This run uses the ASAP7 PDK with modified .lib files. The gates' delay, capacitance and power values were changed, so the results differ from those of the original ASAP7. The other PDK files (.lef, .gds, wire RC) are unchanged.

[src/rtl/seg_scan_ctrl_pkg.sv]
// seg_scan_ctrl_pkg
//   Shared definitions for the 7-segment scan controller:
//   FSM state encodings, default digit count, blank code
//   and a small compile-time max helper for sizing counters.
package seg_scan_ctrl_pkg;

    typedef enum logic {
        S_GAP  = 1'b0,
        S_SHOW = 1'b1
    } seg_state_e;

    localparam int         SEG_NDIG  = 8;
    localparam logic [3:0] SEG_BLANK = 4'hF;

    function automatic int seg_max(input int a, input int b);
        return (a > b) ? a : b;
    endfunction

endpackage

[src/rtl/seg_scan_ctrl.sv]
// seg_scan_ctrl
//   Time-multiplexed scan controller for an 8-digit 7-segment display.
//   Once per frame (on entry to digit 0) it snapshots the digit data,
//   the enable mask and the FIFO front index, then walks the digits.
//   Each digit slot is GAP cycles with all anodes off followed by DIV
//   cycles with that digit's anode driven low (if enabled).
// Ports
//   clk, rst       : clock, synchronous active-high reset
//   data[4N-1:0]   : BCD nibbles, digit i = data[4i+3:4i]
//   mask[N-1:0]    : 1 = digit shown, 0 = blanked
//   front_in[2:0]  : FIFO front index
//   x[3:0]         : BCD code to decoder, 4'hF when blanked
//   num[2:0]       : current digit index to decoder
//   front[2:0]     : frame snapshot of front_in
//   an[N-1:0]      : active-low anodes (one low, or all high)
//   frame_start    : one-cycle pulse when a new snapshot takes effect
module seg_scan_ctrl
    import seg_scan_ctrl_pkg::*;
#(
    parameter int NDIG = SEG_NDIG,
    parameter int DIV  = 100000,
    parameter int GAP  = 16
) (
    input  logic              clk,
    input  logic              rst,
    input  logic [4*NDIG-1:0] data,
    input  logic [NDIG-1:0]   mask,
    input  logic [2:0]        front_in,
    output logic [3:0]        x,
    output logic [2:0]        num,
    output logic [2:0]        front,
    output logic [NDIG-1:0]   an,
    output logic              frame_start
);

    localparam int CNT_MAX = seg_max(DIV, GAP);
    localparam int CW      = (CNT_MAX > 1) ? $clog2(CNT_MAX) : 1;

    localparam logic [CW-1:0] GAP_LAST  = CW'(GAP - 1);
    localparam logic [CW-1:0] DIV_LAST  = CW'(DIV - 1);
    localparam logic [2:0]    DIG_LAST  = 3'(NDIG - 1);
    localparam logic [NDIG-1:0] AN_OFF  = '1;

    seg_state_e        r_state;
    logic [CW-1:0]     r_cnt;
    logic [2:0]        r_digit;
    logic [4*NDIG-1:0] r_data_q;
    logic [NDIG-1:0]   r_mask_q;

    // At digit 0 the snapshot is being reloaded on this very edge, so the
    // outputs must come straight from the inputs rather than the stale copy.
    logic [4*NDIG-1:0] w_data_eff;
    logic [NDIG-1:0]   w_mask_eff;
    logic [3:0]        w_nib;
    logic              w_lit;
    logic [NDIG-1:0]   w_an_lit;

    always_comb begin
        w_data_eff = (r_digit == 3'd0) ? data : r_data_q;
        w_mask_eff = (r_digit == 3'd0) ? mask : r_mask_q;
        w_nib      = w_data_eff[4*r_digit +: 4];
        w_lit      = w_mask_eff[r_digit];
        w_an_lit   = ~(NDIG'(1) << r_digit);
    end

    always_ff @(posedge clk) begin
        if (rst) begin
            r_state     <= S_GAP;
            r_cnt       <= '0;
            r_digit     <= 3'd0;
            r_data_q    <= '0;
            r_mask_q    <= '0;
            front       <= 3'd0;
            an          <= AN_OFF;
            x           <= SEG_BLANK;
            num         <= 3'd0;
            frame_start <= 1'b0;
        end else begin
            frame_start <= 1'b0;
            case (r_state)
                S_GAP: begin
                    an <= AN_OFF;
                    if (r_cnt == GAP_LAST) begin
                        r_state <= S_SHOW;
                        r_cnt   <= '0;
                        num     <= r_digit;
                        x       <= w_lit ? w_nib : SEG_BLANK;
                        an      <= w_lit ? w_an_lit : AN_OFF;
                        if (r_digit == 3'd0) begin
                            r_data_q    <= data;
                            r_mask_q    <= mask;
                            front       <= front_in;
                            frame_start <= 1'b1;
                        end
                    end else begin
                        r_cnt <= r_cnt + 1'b1;
                    end
                end
                S_SHOW: begin
                    if (r_cnt == DIV_LAST) begin
                        r_state <= S_GAP;
                        r_cnt   <= '0;
                        an      <= AN_OFF;
                        r_digit <= (r_digit == DIG_LAST) ? 3'd0 : r_digit + 3'd1;
                    end else begin
                        r_cnt <= r_cnt + 1'b1;
                    end
                end
                default: r_state <= S_GAP;
            endcase
        end
    end

endmodule

[config.mk]
export PLATFORM = asap7
export DESIGN_NAME = seg_scan_ctrl
export DESIGN_NICKNAME = d
export VERILOG_FILES = /design/src/rtl/seg_scan_ctrl_pkg.sv /design/src/rtl/seg_scan_ctrl.sv
export SDC_FILE = /design/constraint.sdc
export NUM_CORES = 1
export LEC_CHECK = 0
export BC_NLDM_LIB_FILES = /design/modified/asap7sc7p5t_AO_RVT_FF_nldm_211120.lib /design/modified/asap7sc7p5t_INVBUF_RVT_FF_nldm_220122.lib /design/modified/asap7sc7p5t_OA_RVT_FF_nldm_211120.lib /design/modified/asap7sc7p5t_SIMPLE_RVT_FF_nldm_211120.lib /design/modified/asap7sc7p5t_SEQ_RVT_FF_nldm_220123.lib
export BUFFER_PORTS_ARGS = -buffer_cell BUFx2_ASAP7_75t_R
export CELL_PAD_IN_SITES_DETAIL_PLACEMENT = 2
export CELL_PAD_IN_SITES_GLOBAL_PLACEMENT = 2
export CORE_MARGIN = 1
export CORE_UTILIZATION = 38
export CORNER = BC
export CTS_BUF_LIST = BUFx2_ASAP7_75t_R
export CTS_CLUSTER_DIAMETER = 30
export DETAILED_ROUTE_END_ITERATION = 10
export PLACE_DENSITY = 0.84
export SLEW_MARGIN = 20
export SYNTH_ARGS = -nofsm -noshare
export SYNTH_HDL_FRONTEND = slang
export SYNTH_SLANG_ARGS = --single-unit
[constraint.sdc]
# times in ps, capacitances in fF
create_clock -name clk -period 330 [get_ports clk]
set_clock_uncertainty 10 [all_clocks]
set_input_delay 49.5 -clock clk [delete_from_list [all_inputs] [get_ports clk]]
set_output_delay 49.5 -clock clk [all_outputs]
set_load 2 [all_outputs]
[asap7_excerpts/config.mk]
# Some lines of asap7/config.mk
# The design's config.mk overrides what is set with ?=.
export DONT_USE_CELLS          = *x1p*_ASAP7* *xp*_ASAP7*
export DONT_USE_CELLS          += SDF* ICG*
export PLACE_DENSITY ?= 0.60
export MIN_ROUTING_LAYER       ?= M2
export MIN_CLK_ROUTING_LAYER   ?= M4
export MAX_ROUTING_LAYER       ?= M7
[asap7_excerpts/tech.lef]
# Some lines of asap7/lef/asap7_tech_1x_201209.lef
LAYER M1
  TYPE ROUTING ;
  DIRECTION VERTICAL ;
  PITCH 0.036 ;
  WIDTH 0.018 ;
END M1
LAYER M2
  TYPE ROUTING ;
  DIRECTION HORIZONTAL ;
  WIDTH 0.018 ;
  PITCH 0.045 0.036 ;
END M2
LAYER M3
  TYPE ROUTING ;
  DIRECTION VERTICAL ;
  PITCH 0.036 ;
  WIDTH 0.018 ;
END M3
LAYER M4
  TYPE ROUTING ;
  DIRECTION HORIZONTAL ;
  PITCH 0.048 ;
  WIDTH 0.024 ;
END M4
LAYER M5
  TYPE ROUTING ;
  DIRECTION VERTICAL ;
  PITCH 0.048 ;
  WIDTH 0.024 ;
END M5
LAYER M6
  TYPE ROUTING ;
  DIRECTION HORIZONTAL ;
  PITCH 0.064 ;
  WIDTH 0.032 ;
END M6
LAYER M7
  TYPE ROUTING ;
  DIRECTION VERTICAL ;
  PITCH 0.064 ;
  WIDTH 0.032 ;
  TYPE ROUTING ;
  DIRECTION VERTICAL ;
END M7
# Some lines of asap7/lef/asap7sc7p5t_28_R_1x_220121a.lef
SITE asap7sc7p5t
  CLASS CORE ;
  SIZE 0.054 BY 0.270 ;
END asap7sc7p5t
[asap7_excerpts/setRC.tcl]
# Some lines of asap7/setRC.tcl
# kohm/um and fF/um, for estimates until the routed wires are extracted.
set_layer_rc -layer M2 -resistance 4.62311E-02 -capacitance 1.84542E-01
set_layer_rc -layer M3 -resistance 3.63251E-02 -capacitance 1.53955E-01
set_layer_rc -layer M4 -resistance 2.03083E-02 -capacitance 1.89434E-01
set_layer_rc -layer M5 -resistance 1.93005E-02 -capacitance 1.71593E-01
set_layer_rc -layer M6 -resistance 1.18619E-02 -capacitance 1.76146E-01
set_layer_rc -layer M7 -resistance 1.25311E-02 -capacitance 1.47030E-01
set_wire_rc -signal -resistance 3.23151E-02 -capacitance 1.73323E-01
set_wire_rc -clock -resistance 5.13971E-02 -capacitance 1.44549E-01
[asap7_excerpts/modified/cells.lib]
/* modified .lib: these are not the original PDK's values */
/* An excerpt, not the whole library; the values are the modified ones that the flow read. Cells:
   for some kinds of gate, the type with the most instances after synthesis (run 1). Some cells of
   the worst setup path after layout (run 1) are included. Some of that path's arcs have their delay
   table, with only the index points near the path's slews and loads. Where several tables fit an
   arc's edges, the slowest sets its delay; tables that set no delay on this path are left out. The
   other tables are samples, cut to their first index points. Units and nominal conditions, the same
   in each file, are given once. Other cells, attributes and tables are omitted. */
/* /design/modified/asap7sc7p5t_AO_RVT_FF_nldm_211120.lib (modified) */
library (asap7sc7p5t_AO_RVT_FF_nldm_211120) {
  delay_model : table_lookup;
  capacitive_load_unit (1,ff);
  leakage_power_unit : "1pW";
  time_unit : "1ps";
  voltage_unit : "1V";
  nom_voltage : 0.77;
  lu_table_template (delay_template_7x7_x1) {
    variable_1 : input_net_transition;
    variable_2 : total_output_net_capacitance;
  }
  cell (AO21x1_ASAP7_75t_R) {
    area : 0.08748;
    leakage_power () {
      value : 123.843;
    }
    pin (Y) {
      direction : output;
      function : "(A1 * A2) + (B)";
      max_capacitance : 46.08;
      timing () {
        related_pin : "A1";
        timing_sense : positive_unate;
        timing_type : combinational;
        cell_rise (delay_template_7x7_x1) {
          index_1 ("5, 10");
          index_2 ("0.72, 1.44");
          values ( \
            "9.96746, 11.8062", \
            "10.6772, 12.519" \
          );
        }
      }
    }
    pin (A1) {
      direction : input;
      capacitance : 0.78121;
    }
    pin (A2) {
      direction : input;
      capacitance : 0.799058;
    }
    pin (B) {
      direction : input;
      capacitance : 0.799423;
    }
  }
}
/* /design/modified/asap7sc7p5t_INVBUF_RVT_FF_nldm_220122.lib (modified) */
library (asap7sc7p5t_INVBUF_RVT_FF_nldm_211120) {
  lu_table_template (delay_template_7x7_x1) {
    variable_1 : input_net_transition;
    variable_2 : total_output_net_capacitance;
  }
  cell (BUFx2_ASAP7_75t_R) {
    area : 0.0729;
    leakage_power () {
      value : 94.8067;
    }
    pin (Y) {
      direction : output;
      function : "A";
      max_capacitance : 92.16;
    }
    pin (A) {
      direction : input;
      capacitance : 0.652057;
    }
  }
  cell (BUFx6f_ASAP7_75t_R) {
    area : 0.1458;
    pin (Y) {
      direction : output;
      function : "A";
      max_capacitance : 184.32;
      timing () {
        related_pin : "A";
        timing_sense : positive_unate;
        timing_type : combinational;
        cell_fall (delay_template_7x7_x1) {
          index_1 ("20, 40, 80");
          index_2 ("23.04, 46.08");
          values ( \
            "29.2346, 39.8006", \
            "34.6332, 45.2361", \
            "42.3061, 52.948" \
          );
        }
      }
    }
    pin (A) {
      direction : input;
      capacitance : 1.50647;
    }
  }
  cell (INVx1_ASAP7_75t_R) {
    area : 0.04374;
    leakage_power () {
      value : 32.9424;
    }
    pin (Y) {
      direction : output;
      function : "!A";
      max_capacitance : 46.08;
      timing () {
        related_pin : "A";
        timing_sense : negative_unate;
        timing_type : combinational;
        cell_rise (delay_template_7x7_x1) {
          index_1 ("5, 10");
          index_2 ("0.72, 1.44");
          values ( \
            "7.10432, 9.80565", \
            "9.12604, 12.1059" \
          );
        }
      }
    }
    pin (A) {
      direction : input;
      capacitance : 0.724739;
    }
  }
}
/* /design/modified/asap7sc7p5t_OA_RVT_FF_nldm_211120.lib (modified) */
library (asap7sc7p5t_OA_RVT_FF_nldm_211120) {
  lu_table_template (delay_template_7x7_x1) {
    variable_1 : input_net_transition;
    variable_2 : total_output_net_capacitance;
  }
  power_lut_template (power_template_7x7_x1) {
    variable_1 : input_transition_time;
    variable_2 : total_output_net_capacitance;
  }
  cell (OA211x2_ASAP7_75t_R) {
    area : 0.11664;
    leakage_power () {
      value : 172.496;
    }
    pin (Y) {
      direction : output;
      function : "(A1 * B * C) + (A2 * B * C)";
      max_capacitance : 92.16;
      timing () {
        related_pin : "B";
        timing_sense : positive_unate;
        timing_type : combinational;
        when : "(A1 * !A2 * C)";
        cell_rise (delay_template_7x7_x1) {
          index_1 ("10, 20");
          index_2 ("1.44, 2.88, 5.76");
          values ( \
            "24.5755, 27.9367, 33.5279", \
            "27.0736, 30.4353, 36.0218" \
          );
        }
      }
      internal_power () {
        related_pin : "C";
        when : "(!A1 * A2 * B)";
        rise_power (power_template_7x7_x1) {
          index_1 ("5, 10, 20");
          index_2 ("1.44, 2.88, 5.76");
          values ( \
            "0.24429, 0.250676, 0.260505", \
            "0.242024, 0.248194, 0.258109", \
            "0.239212, 0.244425, 0.247465" \
          );
        }
      }
    }
    pin (A1) {
      direction : input;
      capacitance : 0.579048;
    }
    pin (A2) {
      direction : input;
      capacitance : 0.610348;
    }
    pin (B) {
      direction : input;
      capacitance : 0.467608;
    }
    pin (C) {
      direction : input;
      capacitance : 0.478569;
    }
  }
}
/* /design/modified/asap7sc7p5t_SIMPLE_RVT_FF_nldm_211120.lib (modified) */
library (asap7sc7p5t_SIMPLE_RVT_FF_nldm_250407) {
  lu_table_template (delay_template_7x7) {
    variable_1 : input_net_transition;
    variable_2 : total_output_net_capacitance;
  }
  power_lut_template (power_template_7x7) {
    variable_1 : input_transition_time;
    variable_2 : total_output_net_capacitance;
  }
  cell (AND2x2_ASAP7_75t_R) {
    area : 0.08748;
    cell_leakage_power : 154.448;
    leakage_power () {
      value : 154.448;
    }
    pin (Y) {
      direction : output;
      function : "(A * B)";
      max_capacitance : 92.16;
      timing () {
        related_pin : "A";
        timing_sense : positive_unate;
        timing_type : combinational;
        cell_rise (delay_template_7x7) {
          index_1 ("5, 10, 20");
          index_2 ("1.44, 2.88, 5.76");
          values ( \
            "18.9111, 22.1493, 27.7351", \
            "20.1734, 23.4085, 28.9869", \
            "22.4261, 25.6784, 31.2733" \
          );
        }
      }
    }
    pin (A) {
      direction : input;
      capacitance : 0.548561;
    }
    pin (B) {
      direction : input;
      capacitance : 0.559701;
    }
  }
  cell (NAND2x1_ASAP7_75t_R) {
    area : 0.08748;
    cell_leakage_power : 75.2135;
    leakage_power () {
      value : 75.2135;
    }
    pin (Y) {
      direction : output;
      function : "(!A) + (!B)";
      max_capacitance : 46.08;
      timing () {
        related_pin : "B";
        timing_sense : negative_unate;
        timing_type : combinational;
        cell_rise (delay_template_7x7) {
          index_1 ("80, 160");
          index_2 ("0.72, 1.44");
          values ( \
            "16.4246, 20.7623", \
            "23.2674, 28.8482" \
          );
        }
      }
      internal_power () {
        related_pin : "B";
        rise_power (power_template_7x7) {
          index_1 ("5, 10, 20");
          index_2 ("0.72, 1.44, 2.88");
          values ( \
            "0.32115, 0.351121, 0.378543", \
            "0.292908, 0.318911, 0.349155", \
            "0.282923, 0.298479, 0.319348" \
          );
        }
      }
    }
    pin (A) {
      direction : input;
      capacitance : 0.949502;
    }
    pin (B) {
      direction : input;
      capacitance : 0.950884;
    }
  }
  cell (NOR2x1_ASAP7_75t_R) {
    area : 0.08748;
    cell_leakage_power : 78.9014;
    leakage_power () {
      value : 78.9014;
    }
    pin (Y) {
      direction : output;
      function : "(!A * !B)";
      max_capacitance : 46.08;
      timing () {
        related_pin : "A";
        timing_sense : negative_unate;
        timing_type : combinational;
        cell_rise (delay_template_7x7) {
          index_1 ("5, 10");
          index_2 ("0.72, 1.44");
          values ( \
            "5.14832, 6.5817", \
            "6.07307, 7.5522" \
          );
        }
      }
    }
    pin (A) {
      direction : input;
      capacitance : 1.08944;
    }
    pin (B) {
      direction : input;
      capacitance : 1.10419;
    }
  }
  cell (OR3x1_ASAP7_75t_R) {
    area : 0.08748;
    cell_leakage_power : 133.236;
    leakage_power () {
      value : 133.236;
    }
    pin (Y) {
      direction : output;
      function : "(A) + (B) + (C)";
      max_capacitance : 46.08;
    }
    pin (A) {
      direction : input;
      capacitance : 0.732138;
    }
    pin (B) {
      direction : input;
      capacitance : 0.686769;
    }
    pin (C) {
      direction : input;
      capacitance : 0.72382;
    }
  }
  cell (OR4x1_ASAP7_75t_R) {
    area : 0.10206;
    pin (Y) {
      direction : output;
      function : "(A) + (B) + (C) + (D)";
      max_capacitance : 46.08;
      timing () {
        related_pin : "A";
        timing_sense : positive_unate;
        timing_type : combinational;
        cell_fall (delay_template_7x7) {
          index_1 ("20, 40, 80");
          index_2 ("1.44, 2.88");
          values ( \
            "35.6814, 41.5958", \
            "41.9542, 47.9749", \
            "51.1532, 57.1552" \
          );
        }
      }
    }
    pin (A) {
      direction : input;
      capacitance : 0.735762;
    }
    pin (B) {
      direction : input;
      capacitance : 0.687282;
    }
    pin (C) {
      direction : input;
      capacitance : 0.685814;
    }
    pin (D) {
      direction : input;
      capacitance : 0.706096;
    }
  }
  cell (OR4x2_ASAP7_75t_R) {
    area : 0.11664;
    pin (Y) {
      direction : output;
      function : "(A) + (B) + (C) + (D)";
      max_capacitance : 92.16;
      timing () {
        related_pin : "D";
        timing_sense : positive_unate;
        timing_type : combinational;
        cell_fall (delay_template_7x7) {
          index_1 ("10, 20, 40, 80");
          index_2 ("5.76, 11.52");
          values ( \
            "51.571, 62.3903", \
            "53.4215, 64.2489", \
            "56.7456, 67.5903", \
            "61.9153, 72.9714" \
          );
        }
      }
    }
    pin (A) {
      direction : input;
      capacitance : 0.735787;
    }
    pin (B) {
      direction : input;
      capacitance : 0.687646;
    }
    pin (C) {
      direction : input;
      capacitance : 0.685085;
    }
    pin (D) {
      direction : input;
      capacitance : 0.705281;
    }
  }
  cell (OR5x1_ASAP7_75t_R) {
    area : 0.11664;
    pin (Y) {
      direction : output;
      function : "(A) + (B) + (C) + (D) + (E)";
      max_capacitance : 46.08;
      timing () {
        related_pin : "E";
        timing_sense : positive_unate;
        timing_type : combinational;
        cell_fall (delay_template_7x7) {
          index_1 ("10, 20, 40");
          index_2 ("1.44, 2.88");
          values ( \
            "44.744, 51.2487", \
            "46.5797, 53.0754", \
            "49.5942, 56.0966" \
          );
        }
      }
    }
    pin (A) {
      direction : input;
      capacitance : 0.635421;
    }
    pin (B) {
      direction : input;
      capacitance : 0.585175;
    }
    pin (C) {
      direction : input;
      capacitance : 0.582931;
    }
    pin (D) {
      direction : input;
      capacitance : 0.583386;
    }
    pin (E) {
      direction : input;
      capacitance : 0.629047;
    }
  }
  cell (XOR2x2_ASAP7_75t_R) {
    area : 0.16038;
    cell_leakage_power : 151.411;
    leakage_power () {
      value : 151.411;
    }
    pin (Y) {
      direction : output;
      function : "(A * !B) + (!A * B)";
      max_capacitance : 92.16;
      timing () {
        related_pin : "A";
        timing_sense : non_unate;
        timing_type : combinational;
        cell_rise (delay_template_7x7) {
          index_1 ("5, 10, 20");
          index_2 ("1.44, 2.88, 5.76");
          values ( \
            "30.7469, 34.188, 40.0458", \
            "32.7, 36.1466, 42.0032", \
            "36.0967, 39.5461, 45.4064" \
          );
        }
      }
    }
    pin (A) {
      direction : input;
      capacitance : 1.00578;
    }
    pin (B) {
      direction : input;
      capacitance : 1.09256;
    }
  }
}
/* /design/modified/asap7sc7p5t_SEQ_RVT_FF_nldm_220123.lib (modified) */
library (asap7sc7p5t_SEQ_RVT_FF_nldm_220123) {
  lu_table_template (delay_template_7x7) {
    variable_1 : input_net_transition;
    variable_2 : total_output_net_capacitance;
  }
  power_lut_template (passive_power_template_7x1) {
    variable_1 : input_transition_time;
  }
  cell (DFFHQNx1_ASAP7_75t_R) {
    area : 0.2916;
    leakage_power () {
      value : 143.163;
    }
    pin (QN) {
      direction : output;
      function : "IQN";
      max_capacitance : 46.08;
      timing () {
        related_pin : "CLK";
        timing_sense : non_unate;
        timing_type : rising_edge;
        cell_fall (delay_template_7x7) {
          index_1 ("10, 20, 40");
          index_2 ("0.72, 1.44, 2.88");
          values ( \
            "39.1454, 43.2878, 49.9902", \
            "42.2948, 46.4384, 53.1337", \
            "46.8561, 50.987, 57.6808" \
          );
        }
      }
    }
    pin (CLK) {
      direction : input;
      capacitance : 0.605532;
      internal_power () {
        when : "(!D * !QN)";
        fall_power (passive_power_template_7x1) {
          index_1 ("5, 10, 20");
          values ( \
            "1.04381, 1.03539, 1.02789" \
          );
        }
      }
    }
    pin (D) {
      direction : input;
      capacitance : 0.720766;
    }
    ff (IQN,IQNN) {
      clocked_on : "CLK";
      next_state : "!D";
    }
  }
}
# results with the modified .lib
* Cells and area after synthesis (run 1), for the excerpt's cell types
** Cells by type
- DFFHQNx1 :: count 75, area 21.870 µm²
- NAND2x1 :: count 64, area 5.599 µm²
- OA211x2 :: count 47, area 5.482 µm²
- INVx1 :: count 33, area 1.443 µm²
- BUFx2 :: count 22, area 1.604 µm²
- AND2x2 :: count 20, area 1.750 µm²
- AO21x1 :: count 20, area 1.750 µm²
- OR3x1 :: count 11, area 0.962 µm²
- OR5x1 :: count 7, area 0.816 µm²
- OR4x1 :: count 7, area 0.714 µm²
- NOR2x1 :: count 7, area 0.612 µm²
- XOR2x2 :: count 6, area 0.962 µm²
- BUFx6f :: count 2, area 0.292 µm²
- types not in the excerpt (14) :: count 71, area 7.713 µm²
- total :: count 392, area 51.569 µm²

* Cell delays on the worst setup path of the routed design (run 1)
Loads are pin plus wire capacitance. Wire resistance can move a delay away from a plain table lookup.
** Start of the path
- Kind :: reg2reg
- Clock arrival at the launching flip-flop :: 58.5 ps
** Arc by arc
- DFFHQNx1 :: pins CLK->QN, edge in and out rise->fall, wire delay to the input 0.0 ps, input transition 36.6 ps, load 2.48 fF, cell delay 55.0 ps
- OR4x2 :: pins D->Y, edge in and out fall->fall, wire delay to the input 0.2 ps, input transition 26.9 ps, load 6.24 fF, cell delay 55.0 ps
- OR4x1 :: pins A->Y, edge in and out fall->fall, wire delay to the input 1.0 ps, input transition 32.2 ps, load 2.80 fF, cell delay 45.0 ps
- OR5x1 :: pins E->Y, edge in and out fall->fall, wire delay to the input 0.3 ps, input transition 26.7 ps, load 1.68 fF, cell delay 48.6 ps
- BUFx6f :: pins A->Y, edge in and out fall->fall, wire delay to the input 0.2 ps, input transition 21.7 ps, load 41.40 fF, cell delay 25.4 ps
- NAND2x1 :: pins B->Y, edge in and out fall->rise, wire delay to the input 28.8 ps, input transition 97.7 ps, load 0.64 fF, cell delay 17.4 ps
- OA211x2 :: pins B->Y, edge in and out rise->rise, wire delay to the input 0.1 ps, input transition 19.0 ps, load 1.58 fF, cell delay 27.0 ps
** At the end point
- Arrival :: 362.8 ps
- Required time :: 366.6 ps
- Path slack :: 3.9 ps

# results with the modified .lib
==> results of run 1 <==
## worst max-delay path, cell delays in order (launching register included)
cell and delay, ps:
DFFHQNx1 55, OR4x2 55, OR4x1 45, OR5x1 49, BUFx6f 25, NAND2x1 17
OA211x2 27
## report_power, final
group	total (mW)	internal [mW]	switching, mW	leakage [nW]
logic	0.0455	0.0280	0.0174	37.2
clock network	0.207	0.0612	0.146	0.803
registers	0.490	0.489	0.000800	11.3
## cell type report
| cell class | instances | area, um^2 | share of cell area |
|---|---|---|---|
| repair buffers | 115 | 8.70 | 0.141 |
| inverters | 33 | 1.46 | 0.0236 |
| flip-flops and latches | 75 | 21.9 | 0.354 |
| clock buffers | 10 | 0.729 | 0.0118 |
| well taps | 84 | 2.45 | 0.0397 |
| clock inverters | 6 | 0.467 | 0.00756 |
| multi-input cells | 256 | 26.0 | 0.422 |
## layout by cell type (no fill, tap or decap)
cell type and count:
BUFx6f 2, BUFx2 111, AND2x2 20, AND4x1 6, OR4x1 6, AO21x1 20
AOI21x1 5, AND5x1 1, OA21x2 8, OR3x1 11, XNOR2x2 1, OR5x1 7
NOR2x1 7, OR3x2 1, DFFHQNx1 75, AO222x2 4, OAI21x1 15, INVx3 2
NAND2x1 64, AO22x1 1, INVx1 32, OA31x2 1, NOR3x1 1, INVx4 3
INVx2 2, OR2x2 9, AND3x1 14, OA211x2 47, XOR2x2 6, BUFx3 12
OR4x2 1
## state kept, by name (all words and copies together) (netlist names)
register and flops:
front 3, r_state 1, frame_start 1, x 4, r_data_q 28, num 3, r_digit 3, r_cnt 17
r_mask_q 7, an 8
## cell families after synthesis
| logic type | after synthesis | synth area share |
|---|---|---|
| compound gates | 101 | 0.222 |
| xor+xnor | 7 | 0.0218 |
| buf+inv | 61 | 0.0715 |
| flops | 75 | 0.424 |
| simple gates | 148 | 0.261 |
## metal layers
metal / track usage / vias up
M7: 0 / -
M6: 0 / 0
M5: 0.0286 / 0
M4: 0.0282 / 37
M3: 0.145 / 164
M2: 0.176 / 2125
M1: - / 1553
## path summary, 6_finish.rpt
path         slack [ps]                         to
max reg2reg           4   r_mask_q[5]$_SDFFE_PP0P_
max                   4   r_mask_q[5]$_SDFFE_PP0P_
min reg2reg          39        num[1]$_SDFFE_PP0P_
min                   4  r_data_q[19]$_SDFFE_PP0P_
## metrics by stage
step | util | setup WS [ps] | cell area, um^2
floorplan | - | 32.4 | 51.6
global placement | 0.438 | 23.1 | 57.6
detailed placement | 0.438 | 18.1 | 57.6
CTS | 0.452 | 12.9 | 59.5
global route | 0.469 | 8.38 | 61.7
finish | 0.469 | 3.86 | 61.7
## repair_timing
item                                    4_1_cts  5_1_grt
setup buffers                                 0        1
hold buffers                                  9       29
endpoints found under the setup margin        0       15
hold endpoints to repair                      9       29
gates resized for setup                       0        1
==> results.json, run 1 <==
{
  "r2r_cells": 6,
  "maxSlewHeadroom": 0.655,
  "numClockSinks": 75,
  "yosys-top-cells-area": "DFFHQNx1, NAND2x1, OA211x2, AND2x2, AO21x1",
  "pwr_density_cell_nw_per_um2": 12000,
  "syn-cell-area_um2": 51.6,
  "yosysUniqueCellTypes": 27,
  "critPathLaunch": "r_cnt[3]$_SDFF_PP0_",
  "ios": 64,
  "fin_nets": 535,
  "tightest_slew_ps": 110,
  "die_w_um": 13.6,
  "wl_m3_um": 619,
  "cts_buffer_depth": 2,
  "cts.clk_slew.worst_paths_ps": 37,
  "finalHoldViolations": 0,
  "m2_length_um": 511,
  "htreeDepth": 3,
  "syn_nets": 437,
  "layout_min_cycle_time_ps": 326,
  "nFillCells": 871,
  "gp_congestion": 0.514,
  "cap_violations": 0,
  "holdWs_ps": 4.47,
  "place_hpwl_um": 848,
  "first_pass_iters": 3,
  "hp-class": "input pin to register",
  "die_area_um2": 186,
  "worstPathRequired_ps": 367,
  "vias": 3879,
  "core_area_um2": 132,
  "fp-row-count": 42,
  "fin_cells": 579,
  "dr.first_iter.drc_count": 53,
  "cts_made_buffers": 9,
  "ys_top_cells_by_count": "DFFHQNx1, NAND2x1, OA211x2",
  "wl_per_cell_um": 2.18,
  "antenna_left": 0,
  "total_power_mw": 0.742,
  "yosys_warnings": 1,
  "num_antenna_cells": 0,
  "fmax_mhz": 3070,
  "synth_flop_cell": "DFFHQNx1",
  "grt_pass1_wl_um": 1810,
  "track_usage": 0.0771,
  "io_buffers": 63,
  "final.period_utilization": 0.988,
  "clock_latency_ps": 59,
  "arrival_ps": 363,
  "cp-start-kind": "register",
  "routed-wl-m4_um": 82,
  "crit_fanout": 46,
  "grt_pass1_vias": 3762,
  "cts_tree": "built",
  "drcViolationCount": 0,
  "r2r_start": "r_cnt[3]$_SDFF_PP0_",
  "syn_area_per_cell_um2": 0.132,
  "hold_path_depth": 2,
  "top_layer": "M5",
  "leakage_nw": 49.3,
  "synthMostInstantiatedCell": "DFFHQNx1",
  "synth_seq_area_share": 0.424,
  "avgViaCountPerCell": 6.70,
  "status": "completed",
  "start_util": 0.392,
  "end_kind": "register",
  "dp_cells": 524,
  "grt_overflow": 0,
  "drive_gt1_frac": 0.465,
  "drv_slew": 0,
  "synth_top_area_frac": 0.424,
  "rsz0062_at_grt": "no",
  "async_flop_share": 0,
  "synth_cells": 392,
  "setup_viol": 0,
  "vdd_drop_max_uv": 3090,
  "grt_max_degree": 57,
  "clockRootBuffer": "BUFx2",
  "synth-seq-cells": 75,
  "fin_tns_setup_ps": 0,
  "holdCritStartpoint": "data[19]",
  "syn2layout_area_growth_pct": 19.7,
  "wl_um": 1260,
  "crit_type": "register to register",
  "fp.dieH_um": 13.6,
  "synth_top_area_cell": "DFFHQNx1"
}
(Power assumes the default switching activity.)
==> run 2: changes to the inputs <==
SETUP_SLACK_MARGIN = 15.0   (was unset)
# results with the modified .lib
==> results.json, run 2 (synthesized netlist as in run 1, its figures left out) <==
{
  "numClockSinks": 75,
  "vdd_drop_max_uv": 3250,
  "layout_min_cycle_time_ps": 306,
  "wl_um": 1290,
  "place_ws_ps": 18.1,
  "critical_path.max_stage_delay_ps": 57,
  "layout_common_cells": "BUFx2, DFFHQNx1, NAND2x1, OA211x2, INVx1",
  "reg_top3": "r_data_q x28, r_cnt x17, an x8",
  "r2r_start": "r_cnt[2]$_SDFF_PP0_",
  "setup_viol": 0,
  "critPathLaunch": "r_cnt[2]$_SDFF_PP0_",
  "cts.clk_slew.worst_paths_ps": 37,
  "cts_made_buffers": 9,
  "drcViolationCount": 0,
  "core_area_um2": 132,
  "cp-start-kind": "register",
  "grt_overflow": 0,
  "grt_pass1_wl_um": 1810,
  "drive_gt1_frac": 0.470,
  "crit_fanout": 23,
  "gp_congestion": 0.514,
  "io_buffers": 63,
  "cts_buffer_depth": 2,
  "end_kind": "register",
  "finalHoldViolations": 0,
  "cap_violations": 0,
  "fp.dieH_um": 13.6,
  "first_pass_iters": 4,
  "grt_pass1_vias": 3762,
  "vias": 3914,
  "avgViaCountPerCell": 6.70,
  "fin_ws_ps": 23.9,
  "ff2ff_setup_slack_ps": 24,
  "crit_type": "register to register",
  "worstPathCellList": "OR4x2 > OR4x1 > OR5x1 > BUFx10 > NAND2x1 > OA211x2",
  "worstPathBufferInverterCount": 1,
  "holdCritStartpoint": "data[19]",
  "holdPathEnd": "r_data_q[19]$_SDFFE_PP0P_",
  "status": "completed",
  "ios": 64,
  "clock_latency_ps": 59,
  "die_w_um": 13.6,
  "start_util": 0.392,
  "maxSlewHeadroom": 0.601,
  "nFillCells": 879,
  "drv_slew": 0,
  "syn2layout_area_growth_pct": 20.7,
  "clockRootBuffer": "BUFx2",
  "crit_path_top_delay_cell": "OR5x1",
  "largest-register": "r_data_q",
  "pwr_density_cell_nw_per_um2": 11900,
  "rsz0062_at_grt": "no",
  "wl_per_cell_um": 2.22,
  "grt_max_degree": 57,
  "hp-class": "input pin to register",
  "fin_cells": 584,
  "r2r_cells": 6,
  "htreeDepth": 3,
  "dr.first_iter.drc_count": 84,
  "layout_commonest_cell": "BUFx2",
  "die_area_um2": 186,
  "final.period_utilization": 0.928,
  "fp-row-count": 42,
  "fin_tns_setup_ps": 0,
  "place_hpwl_um": 848,
  "num_antenna_cells": 0,
  "track_usage": 0.0771,
  "path_delay_family": "simple AND/OR/NAND/NOR gates",
  "cts_tree": "built",
  "antenna_left": 0,
  "hold_path_depth": 2,
  "tightest_slew_ps": 128,
  "worstPathRequired_ps": 367,
  "largest_reg_flops": 28,
  "rr_endpoint": "r_data_q[4]$_SDFFE_PP0P_",
  "fin_nets": 540,
  "leakage_nw": 50.4,
  "fmax_mhz": 3270,
  "arrival_ps": 343,
  "dp_cells": 524
}
-- run 2: cell count changes in the layout (fill, tap and decap cells not counted) --
cell    delta
BUFx10     +1
BUFx3      +4
BUFx6f     -1
BUFx4f     +1
-- run 2: metrics by stage --
stage               instance area [um^2]  utilization  power [mW]  hold slack (ps)
finish                              62.2        0.473       0.742             5.25
global route                        62.2        0.473       0.757           0.0903
CTS                                 59.5        0.452       0.734           0.0101
detailed placement                  57.6        0.438       0.542             37.8
global placement                    57.6        0.438       0.542             38.7
floorplan                           51.6            -       0.526             36.1
-- run 2: what timing repair did --
item                       in CTS  in global routing
setup buffers                   0                  5
hold endpoints to repair        9                 29
setup endpoints to repair      10                 21
hold buffers                    9                 29
gates resized for setup         1                  3
cloned                          0                  1
pin swaps                       0                  2
-- run 2: how the worst max path moves through the flow --
stage | cells past startpoint | end | slack [ps]
after floorplan | 6 | r_cnt[16]$_SDFF_PP0_ | 32
after global placement | 6 | r_data_q[23]$_SDFFE_PP0P_ | 23
after detailed placement | 6 | r_data_q[31]$_SDFFE_PP0P_ | 18
after CTS | 6 | r_mask_q[7]$_SDFFE_PP0P_ | 19
after global routing | 6 | r_data_q[21]$_SDFFE_PP0P_ | 19
final | 6 | r_data_q[4]$_SDFFE_PP0P_ | 24
-- run 2: report_power, final --
group	switching, mW	internal (mW)
Clock	0.146	0.0612
Sequential	0.000772	0.489
Combinational	0.0174	0.0281
-- run 2: layer usage --
layer	wire, um	GRT usage	part of all wire	vias up
M1	-	-	-	1563
M2	520	0.176	0.40	2159
M3	643	0.145	0.50	152
M4	80	0.0282	0.062	40
M5	50	0.0286	0.039	0
M6	0	0	0	0
M7	0	0	0	-
-- run 2: cell type report --
cell class / instances / area [um^2] / area share
clock buffers: 10 / 0.729 / 0.0117
clock inverters: 6 / 0.467 / 0.00750
inverters: 33 / 1.46 / 0.0234
multi-input cells: 256 / 26.0 / 0.418
flip-flops and latches: 75 / 21.9 / 0.351
well taps: 84 / 2.45 / 0.0394
repair buffers: 120 / 9.23 / 0.148
==> run 3: changes to the inputs <==
CORE_UTILIZATION = 34   (was 38)
PLACE_DENSITY = 0.79   (was 0.84)
clock period = 250 ps   (was 330 ps; I/O delays follow)
# results with the modified .lib
==> results.json, run 3 (synthesized netlist as in run 1, its figures left out) <==
{
  "status": "finished, violations left",
  "violations": "setup timing",
  "rsz0062_at_grt": "yes",
  "cts_buffer_depth": 2,
  "fin_nets": 598,
  "maxSlewHeadroom": 0.791,
  "largest_reg_flops": 28,
  "total_power_mw": 0.973,
  "numClockSinks": 75,
  "grt_overflow": 0,
  "die_area_um2": 205,
  "wl_per_cell_um": 2.16,
  "fin_ws_ps": -31.3,
  "cts.clk_slew.worst_paths_ps": 34,
  "place_hpwl_um": 926,
  "worstPathBufferInverterCount": 1,
  "htreeDepth": 3,
  "hold_path_depth": 3,
  "fin_tns_setup_ps": -1262,
  "final.period_utilization": 1.13,
  "clockRootBuffer": "BUFx2",
  "layout_common_cells": "BUFx2, DFFHQNx1, BUFx3, OA211x2, NAND2x1",
  "vias": 4197,
  "crit_path_top_delay_cell": "OR5x2",
  "io_buffers": 63,
  "setup_viol": 54,
  "m2_length_um": 562,
  "antenna_left": 0,
  "routed-wl-m4_um": 78,
  "pwr_density_cell_nw_per_um2": 14000,
  "first_pass_iters": 4,
  "wl_m3_um": 713,
  "reg_top3": "r_data_q x28, r_cnt x17, an x8",
  "crit_type": "register to register",
  "worstPathCellList": "OR4x1 > OR4x1 > OR5x2 > BUFx4f > NAND2x2 > OA211x2",
  "num_antenna_cells": 0,
  "ff2ff_setup_slack_ps": -31,
  "wl_um": 1400,
  "end_kind": "register",
  "grt_pass1_wl_um": 2170,
  "crit_fanout": 9,
  "critical_path.max_stage_delay_ps": 58,
  "drive_gt1_frac": 0.570,
  "largest-register": "r_data_q",
  "syn2layout_area_growth_pct": 34.8,
  "cts_tree": "built",
  "leakage_nw": 62.3,
  "hp-class": "input pin to register",
  "nFillCells": 977,
  "grt_max_degree": 27,
  "vdd_drop_max_uv": 3350,
  "fp-row-count": 45,
  "fmax_mhz": 3560,
  "drcViolationCount": 0,
  "finalHoldViolations": 0,
  "crit_top_cell": "OR4x1",
  "clock_latency_ps": 59,
  "path_delay_family": "simple AND/OR/NAND/NOR gates",
  "arrival_ps": 318,
  "dr.first_iter.drc_count": 107,
  "worstPathRequired_ps": 286,
  "gp_congestion": 0.545,
  "r2r_cells": 6,
  "cts_made_buffers": 9,
  "r2r_start": "r_cnt[0]$_SDFF_PP0_",
  "core_area_um2": 149,
  "track_usage": 0.0829,
  "cap_violations": 0,
  "grt_pass1_vias": 4328,
  "fp.dieH_um": 14.3,
  "ios": 64,
  "layout_min_cycle_time_ps": 281,
  "rr_endpoint": "r_data_q[22]$_SDFFE_PP0P_",
  "start_util": 0.346,
  "layout_commonest_cell": "BUFx2",
  "holdCritStartpoint": "mask[6]",
  "drv_slew": 0,
  "holdPathEnd": "r_mask_q[6]$_SDFFE_PP0P_",
  "avgViaCountPerCell": 6.48,
  "tightest_slew_ps": 66.8,
  "final_core_util": 0.467,
  "die_w_um": 14.3,
  "cp-start-kind": "register"
}
-- run 3: cell count changes in the layout (fill, tap and decap cells not counted), sizes merged --
cell / delta
BUF: +59
INV: -2
OR4: +1
-- run 3: worst reg2reg max path, stage by stage, from the launching register on --
cell and delay [ps]:
DFFHQNx2 56, OR4x1 41, OR4x1 39, OR5x2 58
BUFx4f 33, NAND2x2 10, OA211x2 24
-- run 3: routing by layer --
layer  vias up  share of wire  GRT usage
M6           0              0          0
M3         181           0.51      0.176
M4          45          0.056     0.0229
M7           -              0          0
M5           0          0.033     0.0281
M1        1682              -          -
M2        2289           0.40      0.173
-- run 3: report_power, final --
part | internal, mW | switching [mW]
Sequential | 0.645 | 0.00101
Combinational | 0.0410 | 0.0244
Clock | 0.0828 | 0.178
-- run 3: how the worst max path moves through the flow --
| stage | start | to | slack (ps) | cells past startpoint |
|---|---|---|---|---|
| floorplan | r_cnt[0]$_SDFF_PP0_ | r_cnt[16]$_SDFF_PP0_ | -39 | 6 |
| global placement | r_cnt[0]$_SDFF_PP0_ | r_cnt[16]$_SDFF_PP0_ | -27 | 6 |
| detailed placement | r_cnt[0]$_SDFF_PP0_ | r_cnt[16]$_SDFF_PP0_ | -33 | 6 |
| CTS | r_cnt[0]$_SDFF_PP0_ | r_data_q[30]$_SDFFE_PP0P_ | -30 | 6 |
| global route | r_cnt[0]$_SDFF_PP0_ | r_data_q[30]$_SDFFE_PP0P_ | -39 | 6 |
| finish | r_cnt[0]$_SDFF_PP0_ | r_data_q[22]$_SDFFE_PP0P_ | -31 | 6 |
-- run 3: per-stage QoR --
step                setup WS, ps  std cells  instance area, um^2  hold slack (ps)
floorplan                  -38.9        392                 53.0             36.1
global placement           -27.1        567                 62.3             39.0
detailed placement         -33.3        567                 62.3             40.4
CTS                        -29.5        642                 68.8             1.52
global route               -39.0        648                 69.5          -0.0675
finish                     -31.3        648                 69.5             4.91
-- run 3: what timing repair did --
item | 4_1_cts | 5_1_grt
gates resized for setup | 17 | 7
gates cloned | 4 | 0
setup buffers | 16 | 7
setup endpoints to repair | 65 | 70
pin swaps | 33 | 16
hold buffers | 39 | 0
hold endpoints to repair | 39 | 0
-- run 3: final cells by class --
type                       count  area (um^2)  share of cell area
multi-input combinational    257         27.5               0.396
sequential                    75         21.9               0.315
timing repair buffer         177         14.9               0.214
tap                           90         2.62              0.0378
inverter                      33         1.47              0.0212
clock buffer                  12        0.875              0.0126
clock inverter                 4        0.262             0.00378
